===== src/rtl/iir_mult_sched.sv =====
// iir_mult_sched: round-robin sharing of one pipelined signed multiplier
// between NUM_CH first-order IIR channels. A registered grant drives the
// multiplier operands, a channel-tag pipeline follows each product through
// the multiplier, and the scaled, saturated result goes back to its owner
// with a one-cycle strobe.
module iir_mult_sched #(
    parameter int NUM_CH   = 4,
    parameter int A_W      = 8,
    parameter int B_W      = 8,
    parameter int MULT_LAT = 2,
    parameter int SHIFT    = 6,
    parameter int OUT_W    = 8
) (
    input  logic                          clk,
    input  logic                          reset,
    input  logic                          en,
    input  logic [NUM_CH-1:0]             req,
    input  logic [NUM_CH*A_W-1:0]         a_flat,
    input  logic [NUM_CH*B_W-1:0]         b_flat,
    output logic [NUM_CH-1:0]             grant,
    output logic [A_W-1:0]                mult_a,
    output logic [B_W-1:0]                mult_b,
    input  logic [A_W+B_W-1:0]            mult_p,
    output logic                          res_valid,
    output logic [$clog2(NUM_CH)-1:0]     res_ch,
    output logic [OUT_W-1:0]              res_data,
    output logic                          res_sat,
    output logic                          busy
);

    localparam int CH_W = $clog2(NUM_CH);
    localparam int P_W  = A_W + B_W;
    localparam int TAGS = MULT_LAT + 1;

    // Saturation limits expressed at product width so the shifted product
    // can be compared directly; the minimum is the bitwise inverse of the
    // maximum in two's complement.
    localparam logic signed [P_W-1:0] RES_MAX = P_W'((2 ** (OUT_W - 1)) - 1);
    localparam logic signed [P_W-1:0] RES_MIN = ~RES_MAX;
    localparam logic [OUT_W-1:0]      OUT_MAX = {1'b0, {(OUT_W - 1){1'b1}}};
    localparam logic [OUT_W-1:0]      OUT_MIN = {1'b1, {(OUT_W - 1){1'b0}}};

    // Per-channel operand views of the flattened input buses.
    logic [A_W-1:0] a_arr [NUM_CH];
    logic [B_W-1:0] b_arr [NUM_CH];

    genvar gi;
    generate
        for (gi = 0; gi < NUM_CH; gi++) begin : g_unpack
            assign a_arr[gi] = a_flat[gi*A_W +: A_W];
            assign b_arr[gi] = b_flat[gi*B_W +: B_W];
        end
    endgenerate

    // Arbitration state: the last winner sets the starting point of the scan.
    logic [CH_W-1:0]   last_reg;
    logic [NUM_CH-1:0] eligible;
    logic [CH_W:0]     cand;
    logic              win_found;
    logic              win_valid;
    logic [CH_W-1:0]   win_ch;
    logic [NUM_CH-1:0] grant_next;

    // Tag pipeline: stage k holds the owner of the product k edges after its
    // grant; the last stage lines up with mult_p being valid.
    logic [TAGS-1:0] tag_valid_reg;
    logic [CH_W-1:0] tag_ch_reg [TAGS];

    // Result arithmetic on the product currently at the multiplier output.
    logic signed [P_W-1:0] prod_s;
    logic signed [P_W-1:0] shifted;
    logic                  sat_hi;
    logic                  sat_lo;
    logic [OUT_W-1:0]      sat_data;

    // Round-robin scan starting one past the last winner. The channel
    // granted in the current cycle is masked so a requester that is late
    // dropping req is not granted twice back to back.
    always_comb begin
        eligible  = req & ~grant;
        cand      = '0;
        win_found = 1'b0;
        win_ch    = '0;
        for (int i = 1; i <= NUM_CH; i++) begin
            cand = {1'b0, last_reg} + (CH_W + 1)'(i);
            if (cand >= (CH_W + 1)'(NUM_CH)) begin
                cand = cand - (CH_W + 1)'(NUM_CH);
            end
            if (!win_found && eligible[cand[CH_W-1:0]]) begin
                win_found = 1'b1;
                win_ch    = cand[CH_W-1:0];
            end
        end
        win_valid  = en && win_found;
        grant_next = '0;
        if (win_valid) begin
            grant_next[win_ch] = 1'b1;
        end
    end

    // Grant register, operand registers and round-robin pointer. Operands
    // hold when nothing is granted so the multiplier inputs stay quiet.
    always_ff @(posedge clk or posedge reset) begin
        if (reset) begin
            grant    <= '0;
            mult_a   <= '0;
            mult_b   <= '0;
            last_reg <= CH_W'(NUM_CH - 1);
        end else begin
            grant <= grant_next;
            if (win_valid) begin
                mult_a   <= a_arr[win_ch];
                mult_b   <= b_arr[win_ch];
                last_reg <= win_ch;
            end
        end
    end

    // Shift the owner tag alongside the product; a cycle without a grant
    // pushes a bubble. Reset clears every tag so stale products are dropped.
    always_ff @(posedge clk or posedge reset) begin
        if (reset) begin
            tag_valid_reg <= '0;
            for (int k = 0; k < TAGS; k++) begin
                tag_ch_reg[k] <= '0;
            end
        end else begin
            tag_valid_reg[0] <= win_valid;
            tag_ch_reg[0]    <= win_ch;
            for (int k = 1; k < TAGS; k++) begin
                tag_valid_reg[k] <= tag_valid_reg[k-1];
                tag_ch_reg[k]    <= tag_ch_reg[k-1];
            end
        end
    end

    assign busy = |tag_valid_reg;

    // Floor-scale the product and clip it into the output range.
    always_comb begin
        prod_s  = $signed(mult_p);
        shifted = prod_s >>> SHIFT;
        sat_hi  = (shifted > RES_MAX);
        sat_lo  = (shifted < RES_MIN);
        if (sat_hi) begin
            sat_data = OUT_MAX;
        end else if (sat_lo) begin
            sat_data = OUT_MIN;
        end else begin
            sat_data = shifted[OUT_W-1:0];
        end
    end

    // Result register: data and channel hold between strobes, the
    // saturation flag is only meaningful alongside res_valid.
    always_ff @(posedge clk or posedge reset) begin
        if (reset) begin
            res_valid <= 1'b0;
            res_ch    <= '0;
            res_data  <= '0;
            res_sat   <= 1'b0;
        end else begin
            res_valid <= tag_valid_reg[TAGS-1];
            res_sat   <= tag_valid_reg[TAGS-1] && (sat_hi || sat_lo);
            if (tag_valid_reg[TAGS-1]) begin
                res_ch   <= tag_ch_reg[TAGS-1];
                res_data <= sat_data;
            end
        end
    end

endmodule


===== config.mk =====
export PLATFORM = asap7
export DESIGN_NAME = iir_mult_sched
export DESIGN_NICKNAME = d
export VERILOG_FILES = /design/src/rtl/iir_mult_sched.sv
export SDC_FILE = /design/constraint.sdc
export NUM_CORES = 1
export LEC_CHECK = 0
export ABC_AREA = 0
export BUFFER_PORTS_ARGS = -buffer_cell BUFx2_ASAP7_75t_R
export CAP_MARGIN = 20
export CORE_MARGIN = 1
export CORE_UTILIZATION = 50
export CORNER = WC
export DETAILED_ROUTE_END_ITERATION = 12
export GPL_TIMING_DRIVEN = 0
export PLACE_DENSITY = 0.79
export SLEW_MARGIN = 20
export SYNTH_ARGS = -nofsm -noshare
export SYNTH_HDL_FRONTEND = slang
export SYNTH_SLANG_ARGS = --single-unit

===== constraint.sdc =====
# times in ps, capacitances in fF
create_clock -name clk -period 490 [get_ports clk]
set_input_delay 49 -clock clk [delete_from_list [all_inputs] [get_ports clk]]
set_output_delay 49 -clock clk [all_outputs]
set_load 0.5 [all_outputs]

==> results of run 1 <==
==> per-layer routing <==
layer,routed length [um],up-vias,part of all wire (%),track usage (%)
M7,0,-,0,0
M6,0,0,0,0
M5,55,0,6.2,4.00
M4,111,55,12,4.25
M3,427,235,48,20.4
M2,295,1674,33,20.6
M1,-,1216,-,-
==> kinds of logic (layout without fill, tap and decap cells) <==
logic type	Yosys count	count (layout)	synth area share (%)
AO/OA/AOI/OAI	93	93	35.1
AND/OR/NAND/NOR	40	40	9.80
flip-flops	43	43	44.0
other	1	43	0.118
buffers and inverters	64	235	10.9
==> synthesized netlist by cell type <==
library cell / instances / area, sq um
AND2x2: 7 / 0.612
AO221x1: 2 / 0.292
AO21x1: 11 / 0.962
DFFASRHQNx1: 43 / 16.3
AOI211x1: 14 / 2.45
BUFx3: 1 / 0.0875
BUFx12f: 1 / 0.262
AOI21x1: 14 / 1.63
OAI21x1: 2 / 0.233
AO22x2: 1 / 0.146
NAND2x2: 1 / 0.146
NOR2x1: 4 / 0.350
AOI22x1: 1 / 0.146
OA221x2: 2 / 0.467
INVx2: 1 / 0.0583
BUFx2: 7 / 0.510
AO221x2: 1 / 0.160
OA211x2: 24 / 2.80
AOI221x1: 14 / 2.86
OR3x1: 1 / 0.0875
TIEHIx1: 1 / 0.0437
AO31x2: 1 / 0.233
AO22x1: 1 / 0.131
INVx1: 45 / 1.97
BUFx6f: 4 / 0.583
BUFx4f: 4 / 0.467
OA21x2: 5 / 0.510
NAND3x1: 1 / 0.160
NAND2x1: 21 / 1.84
INVx6: 1 / 0.117
OR2x2: 2 / 0.175
AND3x1: 3 / 0.262
==> worst max-delay path, stage by stage (launching register included) <==
cell and delay (ps):
DFFASRHQNx1 122, AND2x2 49, OA221x2 63, OA21x2 49, BUFx12f 33, INVx6 18, BUFx6f 37, NAND2x1 18
AOI221x1 23, BUFx2 32
==> worst min-delay path by stage <==
stage             startpoint  slack [ps]          endpoint
2_1_floorplan             en          56  tag_valid_reg[0]
3_3_place_gp   tag_ch_reg[4]          68     tag_ch_reg[2]
3_5_place_dp   tag_ch_reg[4]          69     tag_ch_reg[2]
4_1_cts                   en          15  tag_valid_reg[0]
5_1_grt                   en          12  tag_valid_reg[0]
6_report                  en          15  tag_valid_reg[0]
==> stage by stage <==
stage | cell area [sq um] | hold WS [ps] | utilization (%) | std cells | worst slack [ps]
after floorplan | 38.9 | 55.8 | - | 283 | 52.5
after global placement | 48.9 | 68.0 | 68.5 | 458 | 25.9
after detailed placement | 49.4 | 69.0 | 69.1 | 460 | 23.5
after CTS | 53.3 | 15.3 | 74.6 | 512 | 11.0
after global routing | 53.6 | 11.9 | 75.1 | 516 | 1.22
final | 53.6 | 15.5 | 75.1 | 516 | 15.5
==> power by group through the flow <==
stage	combinational, uW	clock (uW)	sequential [uW]
2_1_floorplan	158	0	142
3_3_place_gp	208	0	145
3_5_place_dp	211	0	145
4_1_cts	218	43.5	143
5_1_grt	233	45.8	145
6_report	222	43.4	143
==> layout make-up <==
| type | count | area [sq um] | area share, % |
|---|---|---|---|
| Timing Repair Buffer | 163 | 12.1 | 22.7 |
| Clock inverter | 2 | 0.190 | 0.354 |
| Sequential cell | 43 | 16.3 | 30.4 |
| Multi-Input combinational cell | 133 | 16.7 | 31.1 |
| Buffer | 17 | 1.91 | 3.56 |
| Inverter | 47 | 2.17 | 4.05 |
| Tap cell | 62 | 1.81 | 3.37 |
| Tie cell | 43 | 1.88 | 3.51 |
| Clock buffer | 6 | 0.539 | 1.01 |
==> timing repair <==
| action | 4_1_cts | 5_1_grt |
|---|---|---|
| setup buffers | 0 | 4 |
| endpoints found under the hold margin | 29 | 0 |
| hold buffers | 44 | 0 |
| setup endpoints to repair | 0 | 1 |
==> flow_summary.ini, run 1 <==
[status]
status = complete, no violations

[placed_design]
portBuffers = 113
detailed_place_hpwl_um = 664
gp_congestion = 0.525

[layout]
syn_to_final_growth_pct = 44.7
mostFrequentLayoutCells = 173 x BUFx2, 44 x INVx1, 43 x DFFASRHQNx1, 43 x TIEHIx1, 24 x OA211x2
drive_gt1_share_pct = 51.8
antenna_cells = 0
layout_commonest_cell = BUFx2
fillers = 363
final_nets = 540
reg.largest.list = mult_a x8, mult_b x8, res_data x8

[detailed_routing]
wl_um = 890
drc = 0
drt-initial-drc-count = 42
wl_per_cell_um = 1.72
via_count = 3180
dr.pass1.iters = 3
ant_nets = 0
vias_per_cell = 6.16

[global_routing]
grt_start_max_net_pins = 16
grt_pass1_vias = 3196
grt_pass1_wl_mm = 1.45
overflow = 0
grt_usage_pct = 10.0

[worst_setup_path]
endpoint = mult_a[5]
rr_startpoint = grant[0]
cp.arrival_ps = 532
startpoint = grant[0]
worstReg2RegEnd = mult_a[5]
path_max_fanout = 10
worstSetupPathType = reg -> reg
critical_path_required_ps = 548
startpoint_type = register
worstSetupEndpointType = register
r2r.worst_path.cells = 9
reg2reg_slack_ps = 15

[flow_run]
drv_cap = 0

[timing]
fin_crit_ps = 475
drv_slew = 0
hold_viol = 0
fin_tns_setup_ps = 0
setup_viol = 0
fin_worst_skew_ps = 10.5
worst_pin_slew_ps = 93.0
fmax_mhz = 2110
rsz0062_at_grt = false
maxSlewHeadroom_pct = 70.9
finalCritPeriodShare_pct = 96.8

[die]
rows = 31
start_util_pct = 51.9
die_width_um = 10.6
num_io_pins = 120
core_area_sq_um = 71.4
die-area_sq_um = 113
die_y_um = 10.6

[min_path]
min_path_cells = 4
hp-class = in -> reg

[power]
p_comb_share_pct = 54.3
p_sw_share_pct = 39.4
peakVddDrop_mv = 2.17
power_density_nw_per_um2 = 7620
power_frac_seq_pct = 35.1
p_switching_uw = 161
p_int_uw = 247
finalPower_uw = 409
clkPwrFrac_pct = 10.6
p_leak_uw = 0.486

[clock_tree]
path_clk_slew_ps = 65
root_buffer = BUFx2
cts_tree = built
cts_resized = 0
clock_latency_ps = 84
cts_max_level = 2
numClockSinks = 43
cts_made_buffers = 5
clockBufferDepth = 2

[synthesis]
yosysUniqueCellTypes = 32
postSynthCellCount = 241
synth_warnings = 1
synth_area_sq_um = 37.0
ys_ff_latch = 43
avgSynthCellArea_sq_um = 0.154
ys_seq_area_share_pct = 44.0
Power figures use the tool's default switching activity.
==> run 2, diff against run 1 <==
--- a/config.mk
+++ b/config.mk
@@ -8,6 +8,7 @@
 export ABC_AREA = 0
 export BUFFER_PORTS_ARGS = -buffer_cell BUFx2_ASAP7_75t_R
 export CAP_MARGIN = 20
+export CORE_ASPECT_RATIO = 0.9
 export CORE_MARGIN = 1
 export CORE_UTILIZATION = 50
 export CORNER = WC
==> constraint.sdc (replaced) <==
# times in ps, capacitances in fF
create_clock -name clk -period 470 [get_ports clk]
set_input_delay 47 -clock clk [delete_from_list [all_inputs] [get_ports clk]]
set_output_delay 47 -clock clk [all_outputs]
set_load 0.5 [all_outputs]
==> flow_summary.ini, run 2 (synthesis results as in run 1) <==
[layout]
reg.largest.list = mult_a x8, mult_b x8, res_data x8
mostFrequentLayoutCells = 187 x BUFx2, 44 x INVx1, 43 x DFFASRHQNx1, 43 x TIEHIx1, 24 x OA211x2
layout_commonest_cell = BUFx2
antenna_cells = 0
drive_gt1_share_pct = 53.6
syn_to_final_growth_pct = 49.4
final_nets = 558

[placed_design]
portBuffers = 113
detailed_place_hpwl_um = 664
gp_congestion = 0.533

[detailed_routing]
dr.pass1.iters = 3
drc = 0
ant_nets = 0
wl_per_cell_um = 1.70
via_count = 3211
drt-initial-drc-count = 52
wl_um = 902
vias_per_cell = 6.06

[clock_tree]
cts_max_level = 2
cts_made_buffers = 5
clockBufferDepth = 2
path_clk_slew_ps = 64
root_buffer = BUFx2
cts_tree = built
clock_latency_ps = 82
numClockSinks = 43

[worst_setup_path]
worstSetupEndpointType = register
worstSetupPathType = reg -> reg
cp_top_family = flip-flops
worstReg2RegEnd = mult_b[3]
path_cells = NAND3x1 -> BUFx3 -> OA221x2 -> OR2x2 -> BUFx4f -> BUFx6f -> AOI211x1 -> AOI221x1
critical-path-slowest-cell = DFFASRHQNx1
reg2reg_slack_ps = 9
cp.arrival_ps = 510
r2r.worst_path.cells = 8
path_max_fanout = 10
rr_startpoint = grant[1]
critical_path_required_ps = 519
max_stage_delay_ps = 130
startpoint_type = register
path_buf_inv = 3

[status]
status = complete, no violations

[timing]
fin_worst_skew_ps = 8.72
finalCritPeriodShare_pct = 98.1
setup_viol = 0
hold_viol = 0
worst_pin_slew_ps = 79.6
hold_ws_ps = 10.2
fin_tns_setup_ps = 0
drv_slew = 0
fin_crit_ps = 461
fmax_mhz = 2170
maxSlewHeadroom_pct = 75.1

[power]
power_density_nw_per_um2 = 8150
peakVddDrop_mv = 2.85
p_leak_uw = 0.520

[die]
rows = 29
start_util_pct = 52.5
die_y_um = 10.2
die_width_um = 11.1
core_area_sq_um = 70.6
num_io_pins = 120
die-area_sq_um = 113

[flow_run]
drv_cap = 0

[global_routing]
grt_start_max_net_pins = 25
grt_pass1_vias = 3192
grt_usage_pct = 9.79
overflow = 0
grt_pass1_wl_mm = 1.43

[min_path]
hp-class = in -> async
[run 2: worst reg2reg max path, stage by stage (launching register included)]
cell         delay [ps]
DFFASRHQNx1         130
NAND3x1              49
BUFx3                35
OA221x2              42
OR2x2                37
BUFx4f               37
BUFx6f               41
AOI211x1             26
AOI221x1             31
[run 2: repair_timing]
item / 4_1_cts / 5_1_grt
endpoints found under the setup margin: 9 / 12
endpoints found under the hold margin: 42 / 0
setup buffers: 2 / 18
pin swaps: 1 / 6
cloned: 0 / 0
gates resized for setup: 1 / 8
hold buffers: 46 / 0
[run 2: area by class of cell]
| cell class | instances | area, sq um |
|---|---|---|
| Timing Repair Buffer | 181 | 13.6 |
| Sequential cell | 43 | 16.3 |
| Tie cell | 43 | 1.88 |
| Buffer | 17 | 2.25 |
| Clock buffer | 6 | 0.569 |
| Fill cell | 351 | 15.3 |
| Multi-Input combinational cell | 133 | 16.7 |
| Tap cell | 58 | 1.69 |
| Inverter | 47 | 2.20 |
| Clock inverter | 2 | 0.175 |
[run 2: worst max-delay path by stage]
stage	cells past startpoint	endpoint	start	slack (ps)
floorplan	8	mult_a[1]	grant[1]	32
detailed placement	8	mult_b[3]	grant[3]	4
global placement	8	mult_a[1]	grant[1]	9
finish	8	mult_b[3]	grant[1]	9
CTS	7	mult_b[3]	grant[1]	0.1
global route	8	mult_b[7]	grant[1]	-1
[run 2: metrics by stage]
stage | setup slack [ps] | cell area [sq um] | power [uW] | util [%] | instances
2_1_floorplan | 32.5 | 38.9 | 313 | - | 283
3_3_place_gp | 8.86 | 48.8 | 368 | 69.1 | 454
3_5_place_dp | 4.48 | 49.4 | 372 | 70.0 | 456
4_1_cts | 0.128 | 53.7 | 424 | 76.0 | 512
5_1_grt | -1.41 | 55.4 | 468 | 78.4 | 530
6_report | 8.81 | 55.4 | 451 | 78.4 | 530
[run 2: where the power goes]
group	switching [uW]	internal [uW]	total, uW	leakage (uW)
sequential	21.0	127	149	0.106
combinational	124	132	256	0.402
clock	28.8	17.6	46.4	0.0118
total	174	277	451	0.520
[run 2: per-layer routing]
metal	wire [um]	part of all wire [%]	up-vias	GRT usage [%]
M1	-	-	1252	-
M6	1	0.11	0	0
M3	424	47	247	19.2
M5	45	5.0	2	2.92
M4	109	12	63	4.43
M2	321	36	1647	21.3
M7	0	0	-	0
==> run 3, diff against run 2 <==
==> constraint.sdc (replaced) <==
# times in ps, capacitances in fF
create_clock -name clk -period 510 [get_ports clk]
set_input_delay 51 -clock clk [delete_from_list [all_inputs] [get_ports clk]]
set_output_delay 51 -clock clk [all_outputs]
set_load 0.5 [all_outputs]
==> flow_summary.ini, run 3 (synthesis results as in run 1) <==
[status]
status = complete, no violations

[clock_tree]
clockBufferDepth = 2
clock_latency_ps = 82
root_buffer = BUFx2
numClockSinks = 43
cts_max_level = 2
cts_tree = built
cts_made_buffers = 5
path_clk_slew_ps = 64

[worst_setup_path]
critical-path-slowest-cell = DFFASRHQNx1
rr_startpoint = grant[1]
critical_path_required_ps = 568
path_max_fanout = 10
startpoint_type = register
worstSetupEndpointType = register
crit_cells = 8
cp_top_family = compound AO/OA/AOI/OAI gates
cpMostUsedCell = BUFx2
path_cells = NAND3x1 -> OA211x2 -> OA21x2 -> BUFx12f -> BUFx2 -> AOI21x1 -> AOI221x1 -> BUFx2
worstReg2RegEnd = mult_b[1]
max_stage_delay_ps = 131
reg2reg_slack_ps = 10
r2r.worst_path.cells = 8
cp.arrival_ps = 558
path_buf_inv = 3
worstSetupPathType = reg -> reg

[min_path]
hp-class = in -> async

[global_routing]
grt_pass1_vias = 3091
overflow = 0
grt_start_max_net_pins = 25
grt_usage_pct = 9.80
grt_pass1_wl_mm = 1.42

[detailed_routing]
drc = 0
dr.pass1.iters = 4
vias_per_cell = 6.06
via_count = 3047
route.m3.wl_um = 408
wl_um = 868
route.m4.wl_um = 109
m2_length_um = 298
drt-initial-drc-count = 44
wl_per_cell_um = 1.73
ant_nets = 0

[timing]
worst_pin_slew_ps = 97.9
maxSlewHeadroom_pct = 69.4
setup_viol = 0
fin_crit_ps = 500
fin_tns_setup_ps = 0
hold_viol = 0
fin_worst_skew_ps = 8.15
finalCritPeriodShare_pct = 98.1
fmax_mhz = 2000
rsz0062_at_grt = false
drv_slew = 0

[layout]
fillers = 382
antenna_cells = 0
multi_input_comb_area_sq_um = 16.7
mostFrequentLayoutCells = 164 x BUFx2, 44 x INVx1, 43 x DFFASRHQNx1, 43 x TIEHIx1, 24 x OA211x2
layout_commonest_cell = BUFx2
utilization_pct = 75.1
final_nets = 531
reg.largest.list = mult_a x8, mult_b x8, res_data x8
syn_to_final_growth_pct = 43.1
drive_gt1_share_pct = 50.8
regArea_sq_um = 16.3

[die]
start_util_pct = 52.5
die_y_um = 10.2
die-area_sq_um = 113
core_area_sq_um = 70.6
num_io_pins = 120
die_width_um = 11.1
rows = 29

[power]
peakVddDrop_mv = 2.42
power_density_nw_per_um2 = 7670
p_leak_uw = 0.483

[placed_design]
gp_congestion = 0.533
portBuffers = 113
detailed_place_hpwl_um = 664

[flow_run]
drv_cap = 0
## run 3: cell types whose count changed in the layout (fill, tap and decap cells not counted)
cell	before	now
BUFx3	4	1
BUFx6f	4	5
INVx8	1	0
BUFx12f	3	1
BUFx2	187	164
INVx6	0	1
## run 3: metal layers
metal,GRT usage (%),vias to the layer above
M7,0,-
M6,0,0
M5,3.45,2
M4,5.00,61
M3,19.2,204
M2,20.4,1582
M1,-,1198
## run 3: worst register-to-register path, stage by stage, from the launching register on
cell	delay, ps
DFFASRHQNx1	131
NAND3x1	46
OA211x2	63
OA21x2	48
BUFx12f	32
BUFx2	64
AOI21x1	30
AOI221x1	28
BUFx2	34
## run 3: report_power, final
part / internal, uW / switching [uW] / leakage, uW
logic: 115 / 111 / 0.365
clock network: 16.2 / 26.5 / 0.0118
registers: 117 / 19.3 / 0.106
total: 249 / 157 / 0.483
## run 3: final cells by class
type,instances,area share [%]
Buffer,17,3.66
Clock buffer,6,1.07
Clock inverter,2,0.330
Inverter,47,4.10
Multi-Input combinational cell,133,31.4
Sequential cell,43,30.7
Tap cell,58,3.19
Tie cell,43,3.55
Timing Repair Buffer,154,21.9
## run 3: how the worst max path moves through the flow
stage	startpoint	slack, ps	endpoint
3_3_place_gp	grant[1]	49	mult_a[1]
5_1_grt	grant[1]	0.02	mult_b[1]
3_5_place_dp	grant[3]	44	mult_b[3]
6_report	grant[1]	10	mult_b[1]
4_1_cts	grant[1]	11	mult_b[0]
2_1_floorplan	grant[1]	72	mult_a[1]
## run 3: what timing repair did
item / CTS / global route
hold buffers: 31 / 2
setup buffers: 0 / 6
endpoints found under the hold margin: 42 / 1
gates resized for setup: 0 / 1
endpoints found under the setup margin: 0 / 7
## run 3: through the flow
| step | power [uW] | cell area [sq um] | instances | setup WS (ps) | hold slack, ps |
|---|---|---|---|---|---|
| floorplan | 288 | 38.9 | 283 | 72.5 | 57.8 |
| global placement | 340 | 48.8 | 454 | 48.9 | 67.3 |
| detailed placement | 343 | 49.4 | 456 | 44.5 | 61.4 |
| CTS | 402 | 52.4 | 495 | 11.2 | 1.09 |
| global route | 424 | 53.0 | 503 | 0.0245 | 5.07 |
| finish | 407 | 53.0 | 503 | 9.82 | 12.9 |
